**config.mk**
```make
export PLATFORM = ihp-sg13g2
export DESIGN_NAME = apb2_master
export DESIGN_NICKNAME = d
export VERILOG_FILES = /design/src/rtl/apb2_master.sv
export SDC_FILE = /design/constraint.sdc
export NUM_CORES = 1
export LEC_CHECK = 0
export BUFFER_PORTS_ARGS = -buffer_cell sg13g2_buf_2
export CAP_MARGIN = 40
export CELL_PAD_IN_SITES_DETAIL_PLACEMENT = 1
export CELL_PAD_IN_SITES_GLOBAL_PLACEMENT = 2
export CORE_MARGIN = 20
export CORE_UTILIZATION = 34
export DETAILED_ROUTE_END_ITERATION = 10
export GPL_TIMING_DRIVEN = 0
export PLACE_DENSITY_LB_ADDON = 0.05
export SYNTH_ARGS = -nofsm -noshare
export SYNTH_HDL_FRONTEND = slang
export SYNTH_SLANG_ARGS = --single-unit
```
**constraint.sdc**
```tcl
create_clock -name pclk -period 2.5 [get_ports pclk]
set_clock_uncertainty 0.15 [all_clocks]
set_input_delay 0.125 -clock pclk [delete_from_list [all_inputs] [get_ports pclk]]
set_output_delay 0.125 -clock pclk [all_outputs]
set_load 0.05 [all_outputs]
```
**src/rtl/apb2_master.sv**
```systemverilog
`default_nettype none
// ============================================================================
// Module      : apb2_master
// Description : APB2 master bridging a valid/ready command channel to an APB
//               bus and returning each transfer result on a valid/ready
//               response channel. One transfer in flight at a time:
//               IDLE -> SETUP -> ACCESS (wait states) -> RESP -> IDLE.
// Options     : APB2_MASTER_TIMEOUT_EN - when defined, an ACCESS phase that
//               sees pready low for TIMEOUT_CYCLES cycles is abandoned and
//               answered with rsp_err=1, rsp_rdata=0.
// Ports       :
//   pclk, preset_n                  clock, async active-low reset
//   cmd_valid/cmd_ready             command handshake
//   cmd_write/addr/wdata/strb/prot  command fields
//   rsp_valid/rsp_ready             response handshake
//   rsp_rdata, rsp_err              response payload
//   psel, penable, pwrite, paddr,
//   pwdata, pstrb, pprot            APB request
//   prdata, pready, pslverr         APB completion
// Revision    : 1.0 - initial release
// ============================================================================
module apb2_master #(
  parameter int DATA_WIDTH     = 32,
  parameter int ADDR_WIDTH     = 8,
  parameter int TIMEOUT_CYCLES = 16
) (
  input  logic                    pclk,
  input  logic                    preset_n,
  // command channel
  input  logic                    cmd_valid,
  output logic                    cmd_ready,
  input  logic                    cmd_write,
  input  logic [ADDR_WIDTH-1:0]   cmd_addr,
  input  logic [DATA_WIDTH-1:0]   cmd_wdata,
  input  logic [DATA_WIDTH/8-1:0] cmd_strb,
  input  logic [2:0]              cmd_prot,
  // response channel
  output logic                    rsp_valid,
  input  logic                    rsp_ready,
  output logic [DATA_WIDTH-1:0]   rsp_rdata,
  output logic                    rsp_err,
  // APB
  output logic                    psel,
  output logic                    penable,
  output logic                    pwrite,
  output logic [ADDR_WIDTH-1:0]   paddr,
  output logic [DATA_WIDTH-1:0]   pwdata,
  output logic [DATA_WIDTH/8-1:0] pstrb,
  output logic [2:0]              pprot,
  input  logic [DATA_WIDTH-1:0]   prdata,
  input  logic                    pready,
  input  logic                    pslverr
);

  typedef enum logic [1:0] {
    ST_IDLE   = 2'd0,
    ST_SETUP  = 2'd1,
    ST_ACCESS = 2'd2,
    ST_RESP   = 2'd3
  } state_t;

  state_t                  state_q,     state_d;
  logic                    pwrite_q,    pwrite_d;
  logic [ADDR_WIDTH-1:0]   paddr_q,     paddr_d;
  logic [DATA_WIDTH-1:0]   pwdata_q,    pwdata_d;
  logic [DATA_WIDTH/8-1:0] pstrb_q,     pstrb_d;
  logic [2:0]              pprot_q,     pprot_d;
  logic [DATA_WIDTH-1:0]   rsp_rdata_q, rsp_rdata_d;
  logic                    rsp_err_q,   rsp_err_d;

`ifdef APB2_MASTER_TIMEOUT_EN
  localparam int CNT_W = $clog2(TIMEOUT_CYCLES + 1);
  // The final low-pready cycle is the one where the count would reach
  // TIMEOUT_CYCLES, so compare against one less than that.
  localparam logic [CNT_W-1:0] TO_LAST = CNT_W'(TIMEOUT_CYCLES - 1);
  logic [CNT_W-1:0] to_cnt_q, to_cnt_d;
`endif

  // cmd_ready is gated by preset_n directly so it is low during reset and
  // rises the moment reset is released, without waiting for a clock edge.
  assign cmd_ready = preset_n && (state_q == ST_IDLE);
  assign psel      = (state_q == ST_SETUP) || (state_q == ST_ACCESS);
  assign penable   = (state_q == ST_ACCESS);
  assign rsp_valid = (state_q == ST_RESP);
  assign pwrite    = pwrite_q;
  assign paddr     = paddr_q;
  assign pwdata    = pwdata_q;
  assign pstrb     = pstrb_q;
  assign pprot     = pprot_q;
  assign rsp_rdata = rsp_rdata_q;
  assign rsp_err   = rsp_err_q;

  always_comb begin
    state_d     = state_q;
    pwrite_d    = pwrite_q;
    paddr_d     = paddr_q;
    pwdata_d    = pwdata_q;
    pstrb_d     = pstrb_q;
    pprot_d     = pprot_q;
    rsp_rdata_d = rsp_rdata_q;
    rsp_err_d   = rsp_err_q;
`ifdef APB2_MASTER_TIMEOUT_EN
    to_cnt_d    = to_cnt_q;
`endif
    unique case (state_q)
      ST_IDLE: begin
        if (cmd_valid && cmd_ready) begin
          pwrite_d = cmd_write;
          paddr_d  = cmd_addr;
          pwdata_d = cmd_wdata;
          pstrb_d  = cmd_write ? cmd_strb : '0;
          pprot_d  = cmd_prot;
          state_d  = ST_SETUP;
`ifdef APB2_MASTER_TIMEOUT_EN
          to_cnt_d = '0;
`endif
        end
      end
      ST_SETUP: begin
        state_d = ST_ACCESS;
      end
      ST_ACCESS: begin
        if (pready) begin
          rsp_err_d   = pslverr;
          rsp_rdata_d = pwrite_q ? '0 : prdata;
          state_d     = ST_RESP;
        end
`ifdef APB2_MASTER_TIMEOUT_EN
        else if (to_cnt_q == TO_LAST) begin
          rsp_err_d   = 1'b1;
          rsp_rdata_d = '0;
          state_d     = ST_RESP;
        end else begin
          to_cnt_d = to_cnt_q + 1'b1;
        end
`endif
      end
      ST_RESP: begin
        if (rsp_ready) begin
          state_d = ST_IDLE;
        end
      end
      default: state_d = ST_IDLE;
    endcase
  end

  always_ff @(posedge pclk or negedge preset_n) begin
    if (!preset_n) begin
      state_q     <= ST_IDLE;
      pwrite_q    <= 1'b0;
      paddr_q     <= '0;
      pwdata_q    <= '0;
      pstrb_q     <= '0;
      pprot_q     <= '0;
      rsp_rdata_q <= '0;
      rsp_err_q   <= 1'b0;
`ifdef APB2_MASTER_TIMEOUT_EN
      to_cnt_q    <= '0;
`endif
    end else begin
      state_q     <= state_d;
      pwrite_q    <= pwrite_d;
      paddr_q     <= paddr_d;
      pwdata_q    <= pwdata_d;
      pstrb_q     <= pstrb_d;
      pprot_q     <= pprot_d;
      rsp_rdata_q <= rsp_rdata_d;
      rsp_err_q   <= rsp_err_d;
`ifdef APB2_MASTER_TIMEOUT_EN
      to_cnt_q    <= to_cnt_d;
`endif
    end
  end

endmodule
`default_nettype wire

```
# Word level (Yosys, flattened, before mapping)
# Index checks and enable logic that the tools add are counted.
# word_totals
wordCells,27
register_bits,83
out_inout_bits,85
input_bits,86
# op_classes
n_mux,6
eq_ne,6
n_reduce_logical,7
# ops
cell,n
two-way mux 32 bit,1
case mux 2 bit (4 select lines),1
two-way mux 2 bit,3
inequality test 2 x 1 -> 1 bit (second input constant),3
equality test 2 bit (second input constant),2
two-way mux 4 bit,1
AND reduction 2 bit,2
AND reduction 3 bit,1
equality test 2 x 1 -> 1 bit (second input constant),1
logical AND 1 bit,2
zero test 2 bit,1
logical OR 1 bit,1

# Depth between registers and ports, before layout
# Gate-level depths: netlist of run 1.
# logic_depth
word_depth,5
depth_mapped,6
mapped_depth_nobuf,3

# Worst setup path after synthesis of run 1
# No wires, ideal clock.
# synth_path
kind,register to register
from,reg state_q[1]
to,"reg pwdata_q[14], in the netlist pwdata[14]"
n_path_buf,3
path_slack_ns,1.436
period_less_slack_ns,1.064
setup_time_ns,0.123
stages_incl_launch_ff,7
t_required_ns,2.227
arrival_time_ns,0.791
cell_sequence,dfrbpq_1 > nor2_2 > and3_1 > buf_8 > buf_16 > buf_16 > mux2_1
# synth_between
elab_chain_len,4
# synth_rtl
element,line_no,text
from (decl),62,"state_t state_q, state_d;"
from (signal assigned),161,state_q <= state_d;
zero test 2 bit (*),"81, 105",
logical AND 1 bit,81,assign cmd_ready = preset_n && (state_q == ST_IDLE);
logical AND 1 bit,107,if (cmd_valid && cmd_ready) begin
AND reduction 2 bit (no source line) (*),-,
to (signal assigned),164,pwdata_q <= pwdata_d;
to (decl),65,"logic [DATA_WIDTH-1:0] pwdata_q, pwdata_d;"
# Every way passes the cells marked *; elsewhere a longest branch is shown, timed or not.
# A chain may end at the register's enable or synchronous reset.

# Worst setup path after layout of run 1
# layout_path
from,in preset_n
to,"reg pwdata_q[19], in the netlist pwdata[19]"
# layout_between
elab_chain_len,3
# layout_rtl
element,line_no,text
from (decl),28,"input logic preset_n,"
logical AND 1 bit,81,
logical AND 1 bit,107,
AND reduction 2 bit (no source line),-,
# Every way passes these cells.

==> results of run 1 <==
stage by stage:
step           setup slack [ns]  total power [mW]  utilization [%]  cells  hold slack, ns
2_1_floorplan              1.44              4.43                -    259          0.0478
3_3_place_gp              0.431              5.16             43.4    429           0.118
3_5_place_dp              0.425              5.22             44.6    459           0.118
4_1_cts                   0.767              6.17             54.7    571        0.000174
5_1_grt                   0.342              6.39             54.8    572          0.0535
6_report                  0.470              6.11             54.8    572          0.0420
layer usage:
metal   vias up  GRT usage (%)
Metal3        6           11.2
Metal5        -              0
Metal1     1554              -
Metal4        0              0
Metal2     1320           19.6
flip-flops by register name (all words and copies together) (netlist names):
signal     cells
pprot          3
pstrb          4
rsp_rdata     32
pwdata        32
state_q        2
rsp_err        1
pwrite         1
paddr          8
synth_stat cells:
cell,n
buf_2,5
mux2_1,40
and2_1,6
and3_1,1
nor2_2,1
mux2_2,9
nand3b_1,2
xor2_1,1
nand2b_1,33
a21oi_1,1
o21ai_1,32
buf_16,2
dfrbpq_1,83
buf_1,6
nor2b_1,1
buf_8,4
nand2_1,32
worst register-to-register path, stage by stage, from the launching register on:
cell and delay, ns:
dfrbpq_1 0.22, nor2_2 0.10, and3_1 0.15, buf_8 0.09, buf_16 0.07, buf_1 0.23, buf_16 0.14, buf_1 0.21
mux2_1 0.21
report_power, final:
part	internal, mW	switching (mW)	total [mW]
Clock	0.498	0.355	0.853
Combinational	0.867	1.55	2.42
Sequential	2.63	0.204	2.84
Total	4.00	2.11	6.11
cells by family after synthesis:
group / synth area share, %
DFF: 65.5
and+or+nand+nor: 10.4
muxes: 14.6
AOI/OAI and AO/OA: 4.83
buffers and inverters: 4.42
xor gates and xnor gates: 0.234
timing repair:
| item | 4_1_cts | 5_1_grt |
|---|---|---|
| hold endpoints to repair | 83 | 2 |
| hold buffers | 82 | 1 |
| resized for setup | 0 | 0 |
path summary, 6_finish.rpt:
path | to | cells after the start
max | pwdata[19] | 11
min | rsp_rdata[0] | 5
max reg2reg | pwdata[19] | 8
min reg2reg | rsp_rdata[6] | 2
max in group asynchronous | rsp_rdata[18] | 5
min in group asynchronous | rsp_rdata[27] | 3
layout by cell type, fill, tap and decap left out:
cell type	synthesis	layout
buf_2	5	175
dlygate4sd3_1	0	83
dfrbpq_1	83	83
mux2_1	40	40
buf_1	6	36
nand2b_1	33	33
nand2_1	32	32
o21ai_1	32	32
buf_8	4	20
inv_1	0	13
mux2_2	9	9
and2_1	6	6
buf_16	2	2
nand3b_1	2	2
nor2b_1	1	1
xor2_1	1	1
nor2_2	1	1
and3_1	1	1
a21oi_1	1	1
buf_4	0	1
cell type report:
type | count | area share (%)
timing repair buffer | 283 | 31.8
sequential | 83 | 41.6
clock inverter | 13 | 0.723
buffer | 17 | 2.80
multi-input combinational | 159 | 19.1
clock buffer | 17 | 4.01
==> results by group, run 1 <==
Timing
  • Max-fanout violation count: 1
  • Slew Limit Fails: 0
  • Slew headroom: 89.4%
  • Worst-margin pin slew: 0.266 ns
  • Achievable Freq: 493 MHz
  • RSZ-0062 raised after global routing: false
  • Total negative slack: 0 ns
  • Fin crit period: a little over 2 ns
  • Final period utilization: 81.2%
  • Final hold violations: 0
  • Final setup fails: 0

Cells and area
  • Sequential cell area: a little over 4000 um2
  • Fillers: between 1000 and 1500
  • Final instance area: between 9000 and 10000 um2
  • Final #Nets: about 650
  • Share of cells above drive strength 1: 36.4%
  • Area grow syn2layout: 57.7%
  • Area of the multi-input gates: between 1500 and 2000 um2
  • # diodes: 0

Logic synthesis
  • Syn avg cell area: about 24 um2
  • Area contributors post-synth: dfrbpq_1 (66%), mux2_1 (12%), nand2b_1 (4.8%)
  • Syn nets: approximately 350
  • Sequential area share after synthesis: between 60% and 70%
  • Area leader, netlist: dfrbpq_1
  • Unique cell type count in the Yosys netlist: 17
  • Cells after synthesis: 259
  • Register bit total from synthesis: 83
  • Yosys top cell area share: between 60% and 70%
  • Post-Synthesis Cell Area: ~6200 um2
  • Ys Warns: 1

Setup path
  • Critical path buffers and inverters: 9
  • Crit Path Class: in -> reg
  • CP Launch Type: input pin
  • Worst Path Arrival: 2.10 ns
  • Crit path max-delay cell type: dlygate4sd3_1
  • Worst Setup SP: preset_n
  • CP endpoint kind: flop
  • Worst-path fanout max: 8
  • Crit-path max cell delay: around 0.34 ns
  • Delay-heaviest family, CP: buffers and inverters
  • Most used cell, CP: buf_1
  • Reg2reg setup slack: 0.81 ns
  • Reg-to-Reg Start: state_q[1]
  • Worst EP required: about 2.6 ns
  • CP cell instances: dlygate4sd3_1, buf_2, buf_1, buf_1, and3_1, buf_8, buf_16, buf_1, buf_16, buf_1, mux2_1

Clock network
  • Clock Latency Late Sink: 0.33 ns
  • Reg clk slew, reported paths: 0.03 ns
  • CTS tree: done
  • H-Tree Depth: 4
  • # clock sinks: 83
  • Post-CTS Setup Repair Bufs: 0
  • Clock root buffer: buf_4
  • Max clock buf depth: 2
  • Total CTS buffers: 17

Routing
  • Vias per cell: just over 5
  • Metal2 WL: about 9400 um
  • Top Layer Used: Metal4
  • Vias: approximately 2900
  • Antenna viol nets, final: 0
  • Overall routed net length: around 17000 um
  • Starting DRT DRC Count: between 90 and 100
  • DR WL Metal4: 33 um
  • WL per Instance: between 20 and 30 um
  • Wire length on Metal3: about 7300 um
  • Residual DRC count: 0
  • First-pass iteration count of the detailed router: 4

Global route
  • Initial antenna violation count: 0
  • Pin count of the biggest net entering global routing: 17
  • Grt total ovfl: 0
  • Total track usage: ~7.5%
  • First-pass GRT wire length: roughly 25000 um
  • Vias in the first global route: about 3400

Placement
  • Input/output buffers: 170
  • Post-DP HPWL: around 13000 um
  • DP Area: approximately 8000 um2
  • Placer Congestion: 0.571

Die
  • Starting Density: 34.8%
  • Top Ports: 171
  • Die X: between 150 and 200 um
  • Row count: 35
  • Core ar.: 17800 um2
  • Die height: 175 um
  • Die ar.: a little over 30000 um2
  • Well-Tap Cells: 0

Power and ir drop
  • Pleak: around 550 nW
  • Pwr dens: ~620 nW/um2
  • Maximum VDD drop: ~0.0069 V

Outcome
  • Outcome: finished, violations left
  • Failing checks: max-fanout violations

Worst hold path
  • Min-delay src: pready
  • Hold Path Class: in -> reg

Flow run
  • Max Cap Viol: 0
No activity file was read; power rests on OpenSTA's default activity.
==> inputs of run 2 (changes only) <==
Settings changed: ABC_AREA set to 1, CORE_UTILIZATION 34 to 30.
Clock period 2.5 ns to 2.1 ns, I/O delays scaled along.
==> results by group, run 2 <==
Die
  • Die height: 188 um (was 175 um)
  • Die ar.: 35300 um2 (was 30700 um2)
  • Starting Density: 30.9% (was 34.8%)
  • Core ar.: 21200 um2 (was 17800 um2)
  • Row count: 38 (was 35)
  • Die X: 188 um (was 175 um)
  • Top Ports: 171 (unchanged)
  • Well-Tap Cells: 0 (unchanged)

Clock network
  • H-Tree Depth: 4 (unchanged)
  • # clock sinks: 83 (unchanged)
  • CTS tree: done (unchanged)
  • Reg clk slew, reported paths: 0.03 ns (about the same)
  • Clock Latency Late Sink: 0.30 ns (was 0.33 ns)
  • Max clock buf depth: 2 (unchanged)
  • Clock root buffer: buf_8 (was buf_4)
  • Total CTS buffers: 17 (unchanged)

Setup path
  • Delay-heaviest family, CP: buffers and inverters (unchanged)
  • Most used cell, CP: buf_1 (unchanged)
  • CP endpoint kind: flop (unchanged)
  • Crit Path Class: in -> reg (unchanged)
  • Worst-path fanout max: 8 (unchanged)
  • Critical path buffers and inverters: 9 (unchanged)
  • CP Launch Type: input pin (unchanged)
  • Reg2Reg Depth: 11 (was 8)
  • CP cell instances: buf_2, buf_1, buf_1, buf_2, buf_8, buf_1, buf_1, buf_1, nand4_1, dlygate4sd3_1, nand2_1 (was dlygate4sd3_1, buf_2, buf_1, buf_1, and3_1, buf_8, buf_16, buf_1, buf_16, buf_1, mux2_1)
  • Worst EP required: 2.14 ns (was 2.57 ns)
  • Crit path max-delay cell type: dlygate4sd3_1 (unchanged)
  • Crit-path max cell delay: 0.41 ns (was 0.34 ns)
  • Worst Path Arrival: 1.93 ns (was 2.10 ns)
  • Stages on worst setup path: 11 (unchanged)

Placement
  • Worst slack, placed: -0.253 ns (was 0.425 ns)
  • Placer Congestion: 0.559 (was 0.571)
  • Input/output buffers: 170 (unchanged)
  • Post-DP HPWL: 15600 um (was 12600 um)
  • DP Area: 8420 um2 (was 7960 um2)
  • Placed Instances: 595 (was 459)

Timing
  • RSZ-0062 raised after global routing: false (unchanged)
  • Slew headroom: 88.4% (was 89.4%)
  • Final hold violations: 1 (was 0)
  • Achievable Freq: 530 MHz
  • Worst-margin pin slew: 0.290 ns (was 0.266 ns)
  • Slew Limit Fails: 0 (unchanged)
  • Fin crit period: between 1.5 and 2 ns
  • Max-fanout violation count: 1 (unchanged)
  • Total negative slack: 0 ns (unchanged)
  • Final worst-path setup slack: 0.212 ns (was 0.470 ns)
  • Final period utilization: about nine tenths
  • Final setup fails: 0 (unchanged)
  • Hold slack: -0.00131 ns (was 0.0420 ns)

Cells and area
  • Share of cells above drive strength 1: 28.3% (was 36.4%)
  • Final instance area: 10700 um2 (was 9780 um2)
  • # diodes: 0 (unchanged)
  • Commonest non-fill, non-tap cell in the layout: buf_2 (unchanged)
  • Final #Nets: 788 (was 647)
  • Final Core Density: 50.4% (was 54.8%)
  • Area grow syn2layout: 63.0% (was 57.7%)
  • Non-Filler Instances: 713 (was 572)
  • Commonest non-fill, non-tap cells in the layout: buf_2 (178), nand2_1 (167), dlygate4sd3_1 (88) (was buf_2 (175), dlygate4sd3_1 (83), dfrbpq_1 (83))

Logic synthesis
  • Yosys top cell area share: 62.1% (was 65.5%)
  • Main combinational cell family by area after synthesis: simple AND/OR/NAND/NOR gates (was multiplexers)
  • Syn avg cell area: 17.2 um2 (was 24.0 um2)
  • Top cells by instance count after synthesis: nand2_1 (167), dfrbpq_1 (83), nand4_1 (44) (was dfrbpq_1 (83), mux2_1 (40), nand2b_1 (33))
  • Register bit total from synthesis: 83 (unchanged)
  • Sequential area share after synthesis: 62.1% (was 65.5%)
  • Xor and xnor area share after synthesis: 0.222% (was 0.234%)
  • Simple-gate share of the synthesized area: 27.4% (was 10.4%)
  • Ys flop type: dfrbpq_1 (unchanged)
  • Post-Synthesis Cell Area: 6550 um2 (was 6200 um2)
  • Post-synthesis mux area share: 0% (was 14.6%)
  • Ys Warns: 1 (unchanged)
  • Unique cell type count in the Yosys netlist: 16 (was 17)
  • Area contributors post-synth: dfrbpq_1 (62%), nand2_1 (19%), nand4_1 (7.3%) (was dfrbpq_1 (66%), mux2_1 (12%), nand2b_1 (4.8%))
  • Top-count cell post-synth: nand2_1 (was dfrbpq_1)
  • Cells after synthesis: 380 (was 259)
  • Area leader, netlist: dfrbpq_1 (unchanged)
  • Post-synthesis compound-gate area fraction: 4.57% (was 4.83%)
  • Syn nets: 466 (was 345)

Routing
  • Residual DRC count: 0 (unchanged)
  • Vias: 3700 (was 2880)
  • WL per Instance: 28.8 um (was 29.3 um)
  • Vias per cell: 5.19 (was 5.03)
  • Overall routed net length: 20500 um (was 16700 um)
  • First-pass iteration count of the detailed router: 4 (unchanged)
  • Starting DRT DRC Count: 103 (was 98)
  • Antenna viol nets, final: 0 (unchanged)

Outcome
  • Outcome: finished, violations left (unchanged)
  • Failing checks: negative hold slack, max-fanout violations (was max-fanout violations)

Global route
  • Grt total ovfl: 0 (unchanged)
  • Pin count of the biggest net entering global routing: 17 (unchanged)
  • Initial antenna violation count: 0 (unchanged)
  • Total track usage: 7.91% (was 7.45%)
  • Vias in the first global route: 4165 (was 3370)
  • First-pass GRT wire length: 30700 um (was 25000 um)

Flow run
  • Max Cap Viol: 0 (unchanged)

Power and ir drop
  • Pwr dens: 742 nW/um2 (was 625 nW/um2)
  • Maximum VDD drop: 0.0104 V (was 0.00688 V)
  • Total power: 7.92 mW (was 6.11 mW)
  • Pleak: 685 nW (was 545 nW)

Worst hold path
  • Hold Path Class: in -> async (was in -> reg)
run 2: cell types whose count changed in the layout (fill, tap and decap cells not counted), moves of 14 or more:
cell / change
nand4_1: +44
buf_8: -15
buf_16: +14
buf_1: +27
nand2b_1: -32
nand2_1: +135
mux2_1: -40
run 2: timing repair:
action	4_1_cts	5_1_grt
setup buffers	0	0
resized for setup	0	1
hold buffers	88	0
endpoints found under the setup margin	0	13
hold endpoints to repair	83	0
run 2: power breakdown:
group          internal (mW)  switching, mW
Sequential              3.11          0.237
Clock                   1.16          0.539
Combinational          0.860           2.01
Total                   5.13           2.79
run 2: cell type report:
class	instances	area, um2
inverter	9	49.0
clock buffer	17	749
timing repair buffer	303	3310
multi-input combinational	256	2110
fill	1425	10500
buffer	32	325
clock inverter	13	70.8
sequential	83	4070
run 2: worst reg2reg max path, stage delays in order, from the launching register on:
cell and delay (ns):
dfrbpq_1 0.24, nor2_2 0.08, buf_8 0.08, buf_1 0.15, nand3_1 0.07, buf_4 0.11, buf_8 0.07, buf_1 0.19
buf_8 0.13, buf_1 0.18, nand2_1 0.10, nand2_1 0.05
run 2: final timing paths:
path,from,slack [ns],endpoint
min in group pclk,pready,0.08,rsp_rdata[0]
worst max-delay path,preset_n,0.21,paddr[0]
worst min-delay path,preset_n,-0.001,pwrite
worst min register to register,pwdata[30],0.13,pwdata[30]
max in group asynchronous,preset_n,1.21,pwdata[6]
worst max register to register,state_q[1],0.38,pwdata[16]
run 2: cells by family after synthesis:
group                     Yosys count
xor gates and xnor gates            1
AOI/OAI and AO/OA                  33
and+or+nand+nor                   222
DFF                                83
buffers and inverters              41
run 2: metal layers:
metal	wire length (um)	global-route usage, %	part of all wire, %
Metal5	0	0	0
Metal2	11700	20.6	57
Metal4	139	0.0883	0.68
Metal3	8740	12.0	43
==> inputs of run 3 (changes only) <==
Clock period 2.1 ns to 1.9 ns, I/O delays scaled along.
==> results by group, run 3 (synthesized netlist as in run 2, its figures left out) <==
Clock network
  • CTS tree: done (unchanged)
  • Reg clk slew, reported paths: 0.03 ns (about the same)
  • Total CTS buffers: 17 (unchanged)
  • Clock Latency Late Sink: 0.30 ns (about the same)
  • Post-CTS Setup Repair Bufs: 0 (unchanged)
  • Clock root buffer: buf_8 (unchanged)
  • Max clock buf depth: 2 (unchanged)
  • # clock sinks: 83 (unchanged)
  • H-Tree Depth: 4 (unchanged)

Setup path
  • FF-to-FF End: paddr[0] (was pwdata[16])
  • CP endpoint kind: flop (unchanged)
  • Worst EP required: 1.94 ns (was 2.14 ns)
  • Crit path max-delay cell type: dlygate4sd3_1 (unchanged)
  • Crit-path max cell delay: 0.41 ns (about the same)
  • CP cell instances: nor2_2, buf_8, buf_1, buf_1, buf_1, nand4_1, dlygate4sd3_1, nand2_1 (was buf_2, buf_1, buf_1, buf_2, buf_8, buf_1, buf_1, buf_1, nand4_1, dlygate4sd3_1, nand2_1)
  • Critical path endpoint: paddr[0] (unchanged)
  • CP Launch Type: flop (was input pin)
  • Reg-to-Reg Start: state_q[1] (unchanged)
  • Worst Path Arrival: 1.77 ns (was 1.93 ns)
  • Crit Path Class: reg -> reg (was in -> reg)
  • Most used cell, CP: buf_1 (unchanged)
  • Reg2reg setup slack: 0.17 ns (was 0.38 ns)
  • Delay-heaviest family, CP: buffers and inverters (unchanged)
  • Critical path buffers and inverters: 5 (was 9)
  • Reg2Reg Depth: 8 (was 11)
  • Stages on worst setup path: 8 (was 11)
  • Worst-path fanout max: 8 (unchanged)
  • Worst Setup SP: state_q[1] (was preset_n)

Cells and area
  • Area grow syn2layout: 63.4% (was 63.0%)
  • # diodes: 0 (unchanged)
  • Commonest non-fill, non-tap cells in the layout: buf_2 (179), nand2_1 (167), dlygate4sd3_1 (89) (was buf_2 (178), nand2_1 (167), dlygate4sd3_1 (88))
  • Non-Filler Instances: 714 (was 713)
  • Share of cells above drive strength 1: 28.6% (was 28.3%)
  • Final #Nets: 789 (was 788)
  • Commonest non-fill, non-tap cell in the layout: buf_2 (unchanged)

Timing
  • Hold slack: 0.0653 ns (was -0.00131 ns)
  • Max-fanout violation count: 1 (unchanged)
  • Worst-margin pin slew: 0.287 ns (was 0.290 ns)
  • Achievable Freq: roughly 580 MHz
  • Final setup fails: 0 (unchanged)
  • Final period utilization: roughly nine tenths
  • Fin crit period: 1.73 ns
  • RSZ-0062 raised after global routing: false (unchanged)
  • Slew headroom: 88.5% (was 88.4%)
  • Slew Limit Fails: 0 (unchanged)
  • Final hold violations: 0 (was 1)

Routing
  • First-pass iteration count of the detailed router: 4 (unchanged)
  • WL per Instance: 28.8 um (about the same)
  • Starting DRT DRC Count: 119 (was 103)
  • Antenna viol nets, final: 0 (unchanged)
  • Vias per cell: 5.19 (about the same)
  • Residual DRC count: 0 (unchanged)
  • Overall routed net length: 20600 um (was 20500 um)
  • Vias: 3704 (was 3700)

Flow run
  • Max Cap Viol: 0 (unchanged)

Power and ir drop
  • Pwr dens: 818 nW/um2 (was 742 nW/um2)
  • Pleak: 684 nW (was 685 nW)
  • Maximum VDD drop: 0.0115 V (was 0.0104 V)

Placement
  • Input/output buffers: 170 (unchanged)
  • Placed Instances: 595 (unchanged)
  • Post-DP HPWL: 15600 um (unchanged)
  • Placer Congestion: 0.559 (unchanged)

Global route
  • First-pass GRT wire length: 30700 um (unchanged)
  • Total track usage: 7.91% (unchanged)
  • Vias in the first global route: 4165 (unchanged)
  • Initial antenna violation count: 0 (unchanged)
  • Grt total ovfl: 0 (unchanged)
  • Pin count of the biggest net entering global routing: 17 (unchanged)

Die
  • Core ar.: 21200 um2 (unchanged)
  • Die ar.: 35300 um2 (unchanged)
  • Row count: 38 (unchanged)
  • Die height: 188 um (unchanged)
  • Well-Tap Cells: 0 (unchanged)
  • Starting Density: 30.9% (unchanged)
  • Top Ports: 171 (unchanged)
  • Die X: 188 um (unchanged)

Worst hold path
  • Hold Path Class: in -> reg (was in -> async)

Outcome
  • Outcome: finished, violations left (unchanged)
  • Failing checks: max-fanout violations (was negative hold slack, max-fanout violations)
[run 3: cell types whose count changed in the layout (fill, tap and decap cells not counted), sizes merged]
| cell | previous run | this run |
|---|---|---|
| dlygate4sd3 | 88 | 89 |
[run 3: metal layers]
layer   GRT usage [%]  routed length (um)  share of wire (%)
Metal2           20.6               11700                 57
Metal3           12.0                8760                 43
Metal4         0.0883                 142               0.69
Metal5              0                   0                  0
[run 3: area by class of cell]
type / instances / area, um2
Buffer: 32 / 325
Fill cell: 1423 / 10500
Clock inverter: 13 / 70.8
Timing Repair Buffer: 304 / 3330
Sequential cell: 83 / 4070
Multi-Input combinational cell: 256 / 2110
Inverter: 9 / 49.0
Clock buffer: 17 / 749
[run 3: stage by stage]
stage / setup TNS, ns / power [mW] / setup WS (ns) / util [%] / instance area (um2)
finish: 0 / 8.75 / 0.172 / 50.6 / 10700
global route: 0 / 9.17 / 0.0190 / 50.6 / 10700
CTS: 0 / 8.82 / 0.0168 / 50.5 / 10700
detailed placement: -8.07 / 6.81 / -0.443 / 39.8 / 8420
global placement: -8.44 / 6.68 / -0.261 / 38.2 / 8090
floorplan: 0 / 5.67 / 0.571 / - / 6550
[run 3: worst min-delay path by stage]
stage                               end  slack (ns)  startpoint  cells after the start
after global placement    rsp_rdata[20]        0.12  prdata[20]                      3
after floorplan                paddr[0]        0.04    preset_n                      0
after CTS                        pwrite       0.008    preset_n                      2
after global routing         pwdata[25]        0.07   cmd_valid                      6
final                      rsp_rdata[0]        0.07      pready                      5
after detailed placement  rsp_rdata[29]        0.13  prdata[29]                      3
[run 3: timing repair]
item,in CTS,in global routing
setup endpoints to repair,9,13
hold buffers,88,1
hold endpoints to repair,83,2
resized for setup,2,2
gates cloned,0,0
[run 3: worst register-to-register path: stages, from the launching register on]
cell	delay [ns]
dfrbpq_1	0.23
nor2_2	0.10
buf_8	0.09
buf_1	0.17
buf_1	0.14
buf_1	0.19
nand4_1	0.12
dlygate4sd3_1	0.41
nand2_1	0.04
[run 3: power by group]
| group | internal (mW) | switching, mW |
|---|---|---|
| Clock | 1.28 | 0.595 |
| Sequential | 3.44 | 0.261 |
| Combinational | 0.953 | 2.22 |
| Total | 5.67 | 3.08 |
